`src/rtl/magnetron_cmd_pkg.sv`:
```
// ----------------------------------------------------------------------------
// magnetron_cmd_pkg
//   Shared types and defaults for the magnetron command conditioner.
//   - state_t       : cook-cycle FSM encoding (IDLE / SETTING / RUNNING)
//   - DB_CYCLES_DEF : default debounce length in clk samples
//   - PULSE_LEN_DEF : default width of the latch set pulse in clk cycles
// ----------------------------------------------------------------------------
package magnetron_cmd_pkg;

    typedef enum logic [1:0] {
        IDLE    = 2'b00,
        SETTING = 2'b01,
        RUNNING = 2'b10
    } state_t;

    localparam int DB_CYCLES_DEF = 4;
    localparam int PULSE_LEN_DEF = 2;

endpackage

```
`src/rtl/magnetron_cmd_conditioner_debounce_sync.sv`:
```
// ----------------------------------------------------------------------------
// debounce_sync
//   Two-flop synchroniser followed by a counting debouncer for one raw,
//   asynchronous panel input.
//   Ports:
//     clk   in  system clock, rising edge
//     rst   in  asynchronous active-high reset
//     raw   in  raw asynchronous input
//     level out debounced, synchronous level (0 after reset)
//   A new level is accepted only after DB_CYCLES consecutive synchronised
//   samples that differ from the current level; any equal sample restarts
//   the count, so glitches shorter than DB_CYCLES samples are ignored.
// ----------------------------------------------------------------------------
module debounce_sync #(
    parameter int DB_CYCLES = 4
) (
    input  logic clk,
    input  logic rst,
    input  logic raw,
    output logic level
);

    localparam int CW = $clog2(DB_CYCLES);

    logic          meta;
    logic          sync;
    logic [CW-1:0] cnt;

    // Synchroniser chain plus the differing-sample counter that gates level.
    always_ff @(posedge clk or posedge rst) begin
        if (rst) begin
            meta  <= 1'b0;
            sync  <= 1'b0;
            level <= 1'b0;
            cnt   <= '0;
        end else begin
            meta <= raw;
            sync <= meta;
            if (sync == level) begin
                cnt <= '0;
            end else if (cnt == CW'(DB_CYCLES - 1)) begin
                // This is the DB_CYCLES-th differing sample in a row.
                level <= sync;
                cnt   <= '0;
            end else begin
                cnt <= cnt + 1'b1;
            end
        end
    end

endmodule

```
`src/rtl/magnetron_cmd_conditioner.sv`:
```
// ----------------------------------------------------------------------------
// magnetron_cmd_conditioner
//   Front end for the oven's on/off SR latch. Conditions the raw panel keys
//   and door switch, qualifies start presses, and drives the latch's
//   active-low set/reset inputs so that reset always wins.
//   Ports:
//     clk            in  system clock, rising edge
//     rst            in  asynchronous active-high reset
//     start_btn      in  raw start key, 1 = pressed
//     stop_btn       in  raw stop/cancel key, 1 = pressed
//     door_closed    in  raw door switch, 1 = closed
//     timer_done     in  countdown expired, synchronous level
//     set_n          out latch S drive, active low
//     reset_n        out latch R drive, active low
//     running        out 1 while a cook cycle is accepted
//     start_rejected out one-cycle pulse when a start press is refused
// ----------------------------------------------------------------------------
module magnetron_cmd_conditioner
    import magnetron_cmd_pkg::*;
#(
    parameter int DB_CYCLES = DB_CYCLES_DEF,
    parameter int PULSE_LEN = PULSE_LEN_DEF
) (
    input  logic clk,
    input  logic rst,
    input  logic start_btn,
    input  logic stop_btn,
    input  logic door_closed,
    input  logic timer_done,
    output logic set_n,
    output logic reset_n,
    output logic running,
    output logic start_rejected
);

    localparam int PW = (PULSE_LEN > 1) ? $clog2(PULSE_LEN) : 1;

    logic          start_db;
    logic          stop_db;
    logic          door_db;
    logic          start_prev;
    logic          start_event;
    logic          rc;
    logic [PW-1:0] pulse_cnt;
    state_t        state;

    debounce_sync #(.DB_CYCLES(DB_CYCLES)) u_start_db (
        .clk   (clk),
        .rst   (rst),
        .raw   (start_btn),
        .level (start_db)
    );

    debounce_sync #(.DB_CYCLES(DB_CYCLES)) u_stop_db (
        .clk   (clk),
        .rst   (rst),
        .raw   (stop_btn),
        .level (stop_db)
    );

    // Door debounces to 0 after reset, so the oven starts out treating the
    // door as open until a closed level has been seen long enough.
    debounce_sync #(.DB_CYCLES(DB_CYCLES)) u_door_db (
        .clk   (clk),
        .rst   (rst),
        .raw   (door_closed),
        .level (door_db)
    );

    // Anything that must switch the magnetron off; timer_done is already
    // synchronous and is used raw so expiry acts on the very next edge.
    assign rc          = stop_db | ~door_db | timer_done;
    assign start_event = start_db & ~start_prev;

    // Cook-cycle FSM. reset_n is refreshed from rc in every state, and every
    // branch that sees rc=1 also releases set_n on the same edge, which is
    // what keeps set_n and reset_n from ever being low together.
    always_ff @(posedge clk or posedge rst) begin
        if (rst) begin
            state          <= IDLE;
            set_n          <= 1'b1;
            reset_n        <= 1'b0;
            running        <= 1'b0;
            start_rejected <= 1'b0;
            start_prev     <= 1'b0;
            pulse_cnt      <= '0;
        end else begin
            start_prev     <= start_db;
            reset_n        <= ~rc;
            start_rejected <= 1'b0;
            case (state)
                IDLE: begin
                    set_n <= 1'b1;
                    if (start_event) begin
                        if (rc) begin
                            start_rejected <= 1'b1;
                        end else begin
                            state     <= SETTING;
                            running   <= 1'b1;
                            set_n     <= 1'b0;
                            pulse_cnt <= PW'(PULSE_LEN - 1);
                        end
                    end
                end
                SETTING: begin
                    if (rc) begin
                        state   <= IDLE;
                        running <= 1'b0;
                        set_n   <= 1'b1;
                    end else if (pulse_cnt == '0) begin
                        state <= RUNNING;
                        set_n <= 1'b1;
                    end else begin
                        pulse_cnt <= pulse_cnt - 1'b1;
                    end
                end
                RUNNING: begin
                    // Further start presses are deliberately ignored here.
                    set_n <= 1'b1;
                    if (rc) begin
                        state   <= IDLE;
                        running <= 1'b0;
                    end
                end
                default: begin
                    state   <= IDLE;
                    running <= 1'b0;
                    set_n   <= 1'b1;
                end
            endcase
        end
    end

endmodule
```
`config.mk`:
```
export PLATFORM = asap7
export DESIGN_NAME = magnetron_cmd_conditioner
export DESIGN_NICKNAME = d
export VERILOG_FILES = /design/src/rtl/magnetron_cmd_pkg.sv /design/src/rtl/magnetron_cmd_conditioner_debounce_sync.sv /design/src/rtl/magnetron_cmd_conditioner.sv
export SDC_FILE = /design/constraint.sdc
export NUM_CORES = 1
export LEC_CHECK = 0
export BUFFER_PORTS_ARGS = -buffer_cell BUFx3_ASAP7_75t_R
export CAP_MARGIN = 20
export CELL_PAD_IN_SITES_DETAIL_PLACEMENT = 1
export CELL_PAD_IN_SITES_GLOBAL_PLACEMENT = 1
export CORE_MARGIN = 1.5
export CORE_UTILIZATION = 43
export CORNER = BC
export DETAILED_ROUTE_END_ITERATION = 8
export HOLD_SLACK_MARGIN = 12.0
export PLACE_DENSITY = 0.82
export SYNTH_ARGS = -nofsm -noshare
export SYNTH_HDL_FRONTEND = slang
export SYNTH_HIERARCHICAL = 1
export SYNTH_MINIMUM_KEEP_SIZE = 0
export SYNTH_SLANG_ARGS = --single-unit
```
`constraint.sdc`:
```
# times in ps, capacitances in fF
create_clock -name clk -period 120 [get_ports clk]
set_input_delay 36 -clock clk [delete_from_list [all_inputs] [get_ports clk]]
set_output_delay 36 -clock clk [all_outputs]
set_load 1 [all_outputs]
```
==> flow_metrics.tcl, run 1 <==
set metrics [dict create \
    viasPerCell 4.65 \
    async_flop_share_pct 100 \
    violations "negative setup slack" \
    grt_pass1_wl_um 364 \
    port_buffers 9 \
    route.detailed.drc 0 \
    cts_buffers 3 \
    wl_m3_um 121 \
    timing.final.crit_share_pct 116 \
    cp.required_ps 84 \
    ios 10 \
    worstSetupStartpointType "flop" \
    drive_gt1_share_pct 40.9 \
    syn_to_final_growth_pct 36.5 \
    place_ws_ps -4.78 \
    p_clk_share_pct 14.8 \
    synth-seq-cells 23 \
    dp_hpwl_um 168 \
    final_antenna_net_count 0 \
    internal-power_mw 0.813 \
    fmax_mhz 7190 \
    highest_layer "M5" \
    wirelength_um 214 \
    tns_ps -81.3 \
    rsz0062_at_grt "yes" \
    hold_violations 0 \
    drv_cap 0 \
    worst_ir_drop_vdd_mv 36.1 \
    wl_per_cell_um 1.20 \
    clkTransAtPathRegs_ps 29 \
    dr_wl_m4_um 9 \
    cts.sinks 23 \
    seq_area_frac_synth_pct 60.0 \
    clockBufferDepth 2 \
    synth.distinct_cells 17 \
    syn_area_um2 14.5 \
    swShare_pct 31.9 \
    worstSkewPairLatency_ps 36 \
    cts_tree "built" \
    final.setup.worst_slack_ps -19.2 \
    syn_inst 85 \
    start_util_pct 44.4 \
    period_needed_ps 139 \
    cts_root_buf "BUFx2" \
    cp_data_arrival_time_ps 103 \
    power.leakage_nw 10.0 \
    grt_pass1_vias 848 \
    htreeDepth 1 \
    hold-worst-slack_ps 12.9 \
    synth_flop_cell "DFFASRHQNx1" \
    drt_iter0_drc 15 \
    die_area_um2 77.7 \
    track_usage_pct 3.64 \
    path_class "flop to output port" \
    fin_area_um2 19.8 \
    path_max_fanout 2 \
    max-slew-margin-rel_pct 87.3 \
    yosys_warnings 35 \
    fin_worst_skew_ps 3.33 \
    die_y_um 8.81 \
    p_seq_share_pct 38.9 \
    syn_avg_cell_area_um2 0.171 \
    p_comb_share_pct 46.2 \
    netlist_top_cells_area "DFFASRHQNx1 60%, XOR2x1 7.2%, AND2x4 7.0%" \
    grt_overflow 0 \
    hp-class "input pin to async pin" \
    dpl_cell_area_um2 18.0 \
    gp_congestion 0.472 \
    cp-end-kind "output port" \
    netSwitchingPower_mw 0.380 \
    setup-violations-final 8 \
    core-area_um2 32.8 \
    synth_top_area_share_pct 60.0 \
    wl_m2_um 77 \
    nNetsFinal 144 \
    vias 832 \
    diodes 0 \
    row_count 21 \
    drv_slew 0 \
    first_pass_iters 2 \
    worst_pin_slew_ps 40.5 \
    status "finished, violations left" \
    powerDensity_nw_per_um2 60100 \
    chipWidth_um 8.81 \
    grt_max_degree 14 \
    yosys.area.top_type "DFFASRHQNx1" \
]
==> stage by stage <==
step / utilization (%) / power, mW / std cells
after floorplan: - / 0.835 / 104
after global placement: 55.0 / 0.938 / 162
after detailed placement: 55.0 / 0.948 / 162
after CTS: 59.6 / 1.17 / 178
after global routing: 60.6 / 1.23 / 179
final: 60.6 / 1.19 / 179
==> cell families after synthesis <==
family / after synthesis / synth area share, %
buf+inv: 16 / 4.81
xor+xnor: 6 / 7.22
simple gates: 23 / 17.2
compound gates: 13 / 9.63
flops: 23 / 60.0
other cells: 4 / 1.20
==> sequential cells by signal, indices dropped and copies added (netlist names) <==
register / cells
u_stop_db/level: 1
start_prev: 1
set_n: 1
u_start_db/cnt: 2
running: 1
u_stop_db/cnt: 2
u_door_db/level: 1
reset_n: 1
u_door_db/cnt: 2
u_start_db/meta: 1
u_stop_db/sync: 1
u_stop_db/meta: 1
u_start_db/level: 1
state: 2
u_door_db/meta: 1
u_door_db/sync: 1
pulse_cnt: 1
u_start_db/sync: 1
start_rejected: 1
==> placed cells by master (no fill, tap or decap), drive strengths merged <==
cell type / synthesis / final
XOR2: 6 / 6
OA22: 1 / 1
AND3: 2 / 2
AND4: 1 / 1
BUF: 0 / 33
AND2: 10 / 10
NAND2: 3 / 3
OA211: 1 / 1
DFFASRHQN: 23 / 23
TIEHI: 4 / 23
AO21: 3 / 3
NOR2: 7 / 7
INV: 16 / 16
OA21: 5 / 5
AOI21: 3 / 3
==> what timing repair did <==
action,CTS,global route
pin swaps,3,5
hold buffers,8,0
gates resized for setup,4,4
endpoints found under the setup margin,8,10
endpoints found under the hold margin,19,0
setup buffers,4,1
==> critical path, stage by stage (launching register included) <==
cell and delay [ps]:
DFFASRHQNx1 47, INVx1 9, BUFx3 13
==> routing by layer <==
metal  up-vias  track usage (%)
M7           -                0
M6           0                0
M5           0             1.19
M4           6             1.48
M3          22             8.29
M2         478             6.68
M1         326                -
==> cells in the mapped netlist (2+ instances only) <==
master,instances
AND2x2,3
AND2x4,7
AND3x1,2
AO21x1,2
AOI21x1,3
DFFASRHQNx1,23
INVx1,16
NAND2x1,3
NOR2x1,6
OA21x2,5
TIEHIx1,4
XOR2x1,6
==> power groups by stage <==
stage / Clock, mW / Combinational [mW] / Sequential (mW)
5_1_grt: 0.188 / 0.573 / 0.472
6_report: 0.177 / 0.552 / 0.464
2_1_floorplan: 0 / 0.362 / 0.473
3_3_place_gp: 0 / 0.471 / 0.467
4_1_cts: 0.182 / 0.528 / 0.464
3_5_place_dp: 0 / 0.479 / 0.470
==> final cells by class <==
class	instances	area, um2
clock buffer	4	0.452
fill	241	12.9
multi-input combinational	42	5.23
inverter	16	0.729
tie	23	1.01
timing repair buffer	29	2.48
sequential	23	8.72
tap	42	1.22
==> final timing paths <==
kind,depth (start not counted),slack (ps),end,from
worst max-delay path,2,-19,set_n,set_n
worst min-delay path,3,13,u_stop_db/level,rst
worst max register to register,3,-7,running,state[0]
worst min register to register,1,32,u_door_db/sync,u_door_db/meta
max in group asynchronous,5,66,pulse_cnt,rst
min in group clk,3,19,u_door_db/meta,door_closed
No activity file was read; power rests on OpenSTA's default activity.
==> run 2: changes to the inputs <==
==> constraint.sdc (replaced) <==
# times in ps, capacitances in fF
create_clock -name clk -period 120 [get_ports clk]
set_input_delay 18 -clock clk [delete_from_list [all_inputs] [get_ports clk]]
set_output_delay 18 -clock clk [all_outputs]
set_load 1 [all_outputs]
==> run 2 against run 1 <==
- the run still ends with negative setup slack unresolved
- power fell by 7.4%
- sequential power barely moved
- clock power fell by 24%
==> flow_metrics.tcl, run 2 (same netlist as run 1, synthesis figures left out) <==
set metrics [dict create \
    final_antenna_net_count 0 \
    path_class "flop to flop" \
    status "finished, violations left" \
    core-area_um2 32.8 \
    cts.sinks 23 \
    die_area_um2 77.7 \
    track_usage_pct 4.02 \
    row_count 21 \
    fin_area_um2 19.8 \
    die_y_um 8.81 \
    cp-end-kind "flop" \
    placedCellCount 161 \
    viasPerCell 4.62 \
    dp_hpwl_um 183 \
    instances_no_fill 186 \
    vias 859 \
    period_needed_ps 127 \
    clkTransAtPathRegs_ps 31 \
    drive_gt1_share_pct 42.4 \
    cp.required_ps 145 \
    ios 10 \
    clockBufferDepth 2 \
    violations "negative setup slack" \
    diodes 0 \
    wl_per_cell_um 1.24 \
    start_util_pct 44.4 \
    path_buf_inv 1 \
    nNetsFinal 151 \
    route.detailed.drc 0 \
    grt_pass1_vias 896 \
    drt_iter0_drc 14 \
    worst_pin_slew_ps 52.2 \
    nFillCells 246 \
    drv_slew 0 \
    chipWidth_um 8.81 \
    fmax_mhz 7850 \
    cp_data_arrival_time_ps 152 \
    worstSkewPairLatency_ps 37 \
    path_max_fanout 4 \
    slowest_stage "DFFASRHQNx1" \
    power.leakage_nw 9.60 \
    cts_tree "built" \
    wirelength_um 231 \
    hold-worst-slack_ps 18.8 \
    rsz0062_at_grt "yes" \
    regArea_um2 8.72 \
    grt_pass1_wl_um 396 \
    crit_chain "INVx1 -> AND3x2 -> OA211x2 -> AO21x2" \
    final_core_util_pct 60.5 \
    path_delay_family "flip-flops" \
    timing.final.crit_share_pct 106 \
    syn_to_final_growth_pct 36.3 \
    first_pass_iters 2 \
    worstSetupStartpointType "flop" \
    cts_root_buf "BUFx2" \
    powerDensity_nw_per_um2 55800 \
    grt_max_degree 15 \
    max-slew-margin-rel_pct 83.7 \
    cts_buffers 3 \
    setup-violations-final 7 \
    final.setup.worst_slack_ps -7.40 \
    drv_cap 0 \
    final_cell_mix "23 x DFFASRHQNx1, 23 x TIEHIx1, 21 x BUFx2, 18 x BUFx3, 15 x INVx1" \
    hp-class "input pin to async pin" \
    dpl_cell_area_um2 17.9 \
    cpPeakStageDelay_ps 47 \
    gp_congestion 0.472 \
    worst_ir_drop_vdd_mv 26.8 \
    timing.rr.start "u_start_db/level" \
    grt_overflow 0 \
    fin_worst_skew_ps 3.26 \
    hold_violations 0 \
    startpoint "u_start_db/level" \
    multi_input_area_um2 4.96 \
    port_buffers 9 \
    htreeDepth 1 \
]
==> run 2: cell count changes in the layout (fill, tap and decap cells not counted), moves of 2 or more <==
cell	delta
BUFx3	-2
AND2x2	+2
AND2x4	-2
BUFx2	+10
==> run 2: path summary, 6_finish.rpt <==
| check | endpoint | slack, ps | depth (start not counted) |
|---|---|---|---|
| hold reg to reg | u_start_db/sync | 32 | 1 |
| hold / removal | u_stop_db/cnt[1] | 19 | 5 |
| min in group clk | u_start_db/meta | 23 | 5 |
| setup reg to reg | running | -7 | 4 |
| setup / recovery | running | -7 | 4 |
| max in group asynchronous | set_n | 62 | 5 |
==> run 2: routing by layer <==
layer / wire [um] / global-route usage (%) / vias up
M1: - / - / 338
M2: 77 / 7.26 / 489
M3: 133 / 9.05 / 25
M4: 12 / 1.69 / 7
M5: 7 / 1.52 / 0
M6: 0 / 0 / 0
M7: 0 / 0 / -
==> run 2: timing repair <==
item                                   in CTS  in global routing
gates resized for setup                     1                  0
setup endpoints to repair                   8                  9
pin swaps                                   1                  0
setup buffers                               2                  1
hold buffers                               17                  1
endpoints found under the hold margin      30                  1
==> run 2: through the flow <==
step	setup TNS [ps]	power, mW	setup WS, ps
finish	-25.2	1.11	-7.40
global route	-57.3	1.14	-10.4
CTS	-30.2	1.11	-7.97
detailed placement	-10.2	0.949	-5.50
global placement	-7.06	0.938	-4.95
floorplan	-28.3	0.835	-11.7
==> run 2: layout make-up <==
cell class | instances | area share [%]
Multi-Input combinational cell | 42 | 25.0
Clock inverter | 1 | 0.442
Tie cell | 23 | 5.08
Clock buffer | 3 | 1.10
Inverter | 16 | 3.61
Timing Repair Buffer | 36 | 14.6
Sequential cell | 23 | 44.0
Tap cell | 42 | 6.18
==> run 2: tightest hold or removal path, cell delays in order <==
cell   delay (ps)
BUFx2          10
BUFx2          12
BUFx3          11
BUFx2          15
INVx1          16
==> run 2: report_power, final <==
part | leakage [nW] | internal (mW) | switching [mW]
clock network | 0.196 | 0.0401 | 0.0943
logic | 6.74 | 0.315 | 0.194
registers | 2.66 | 0.378 | 0.0843
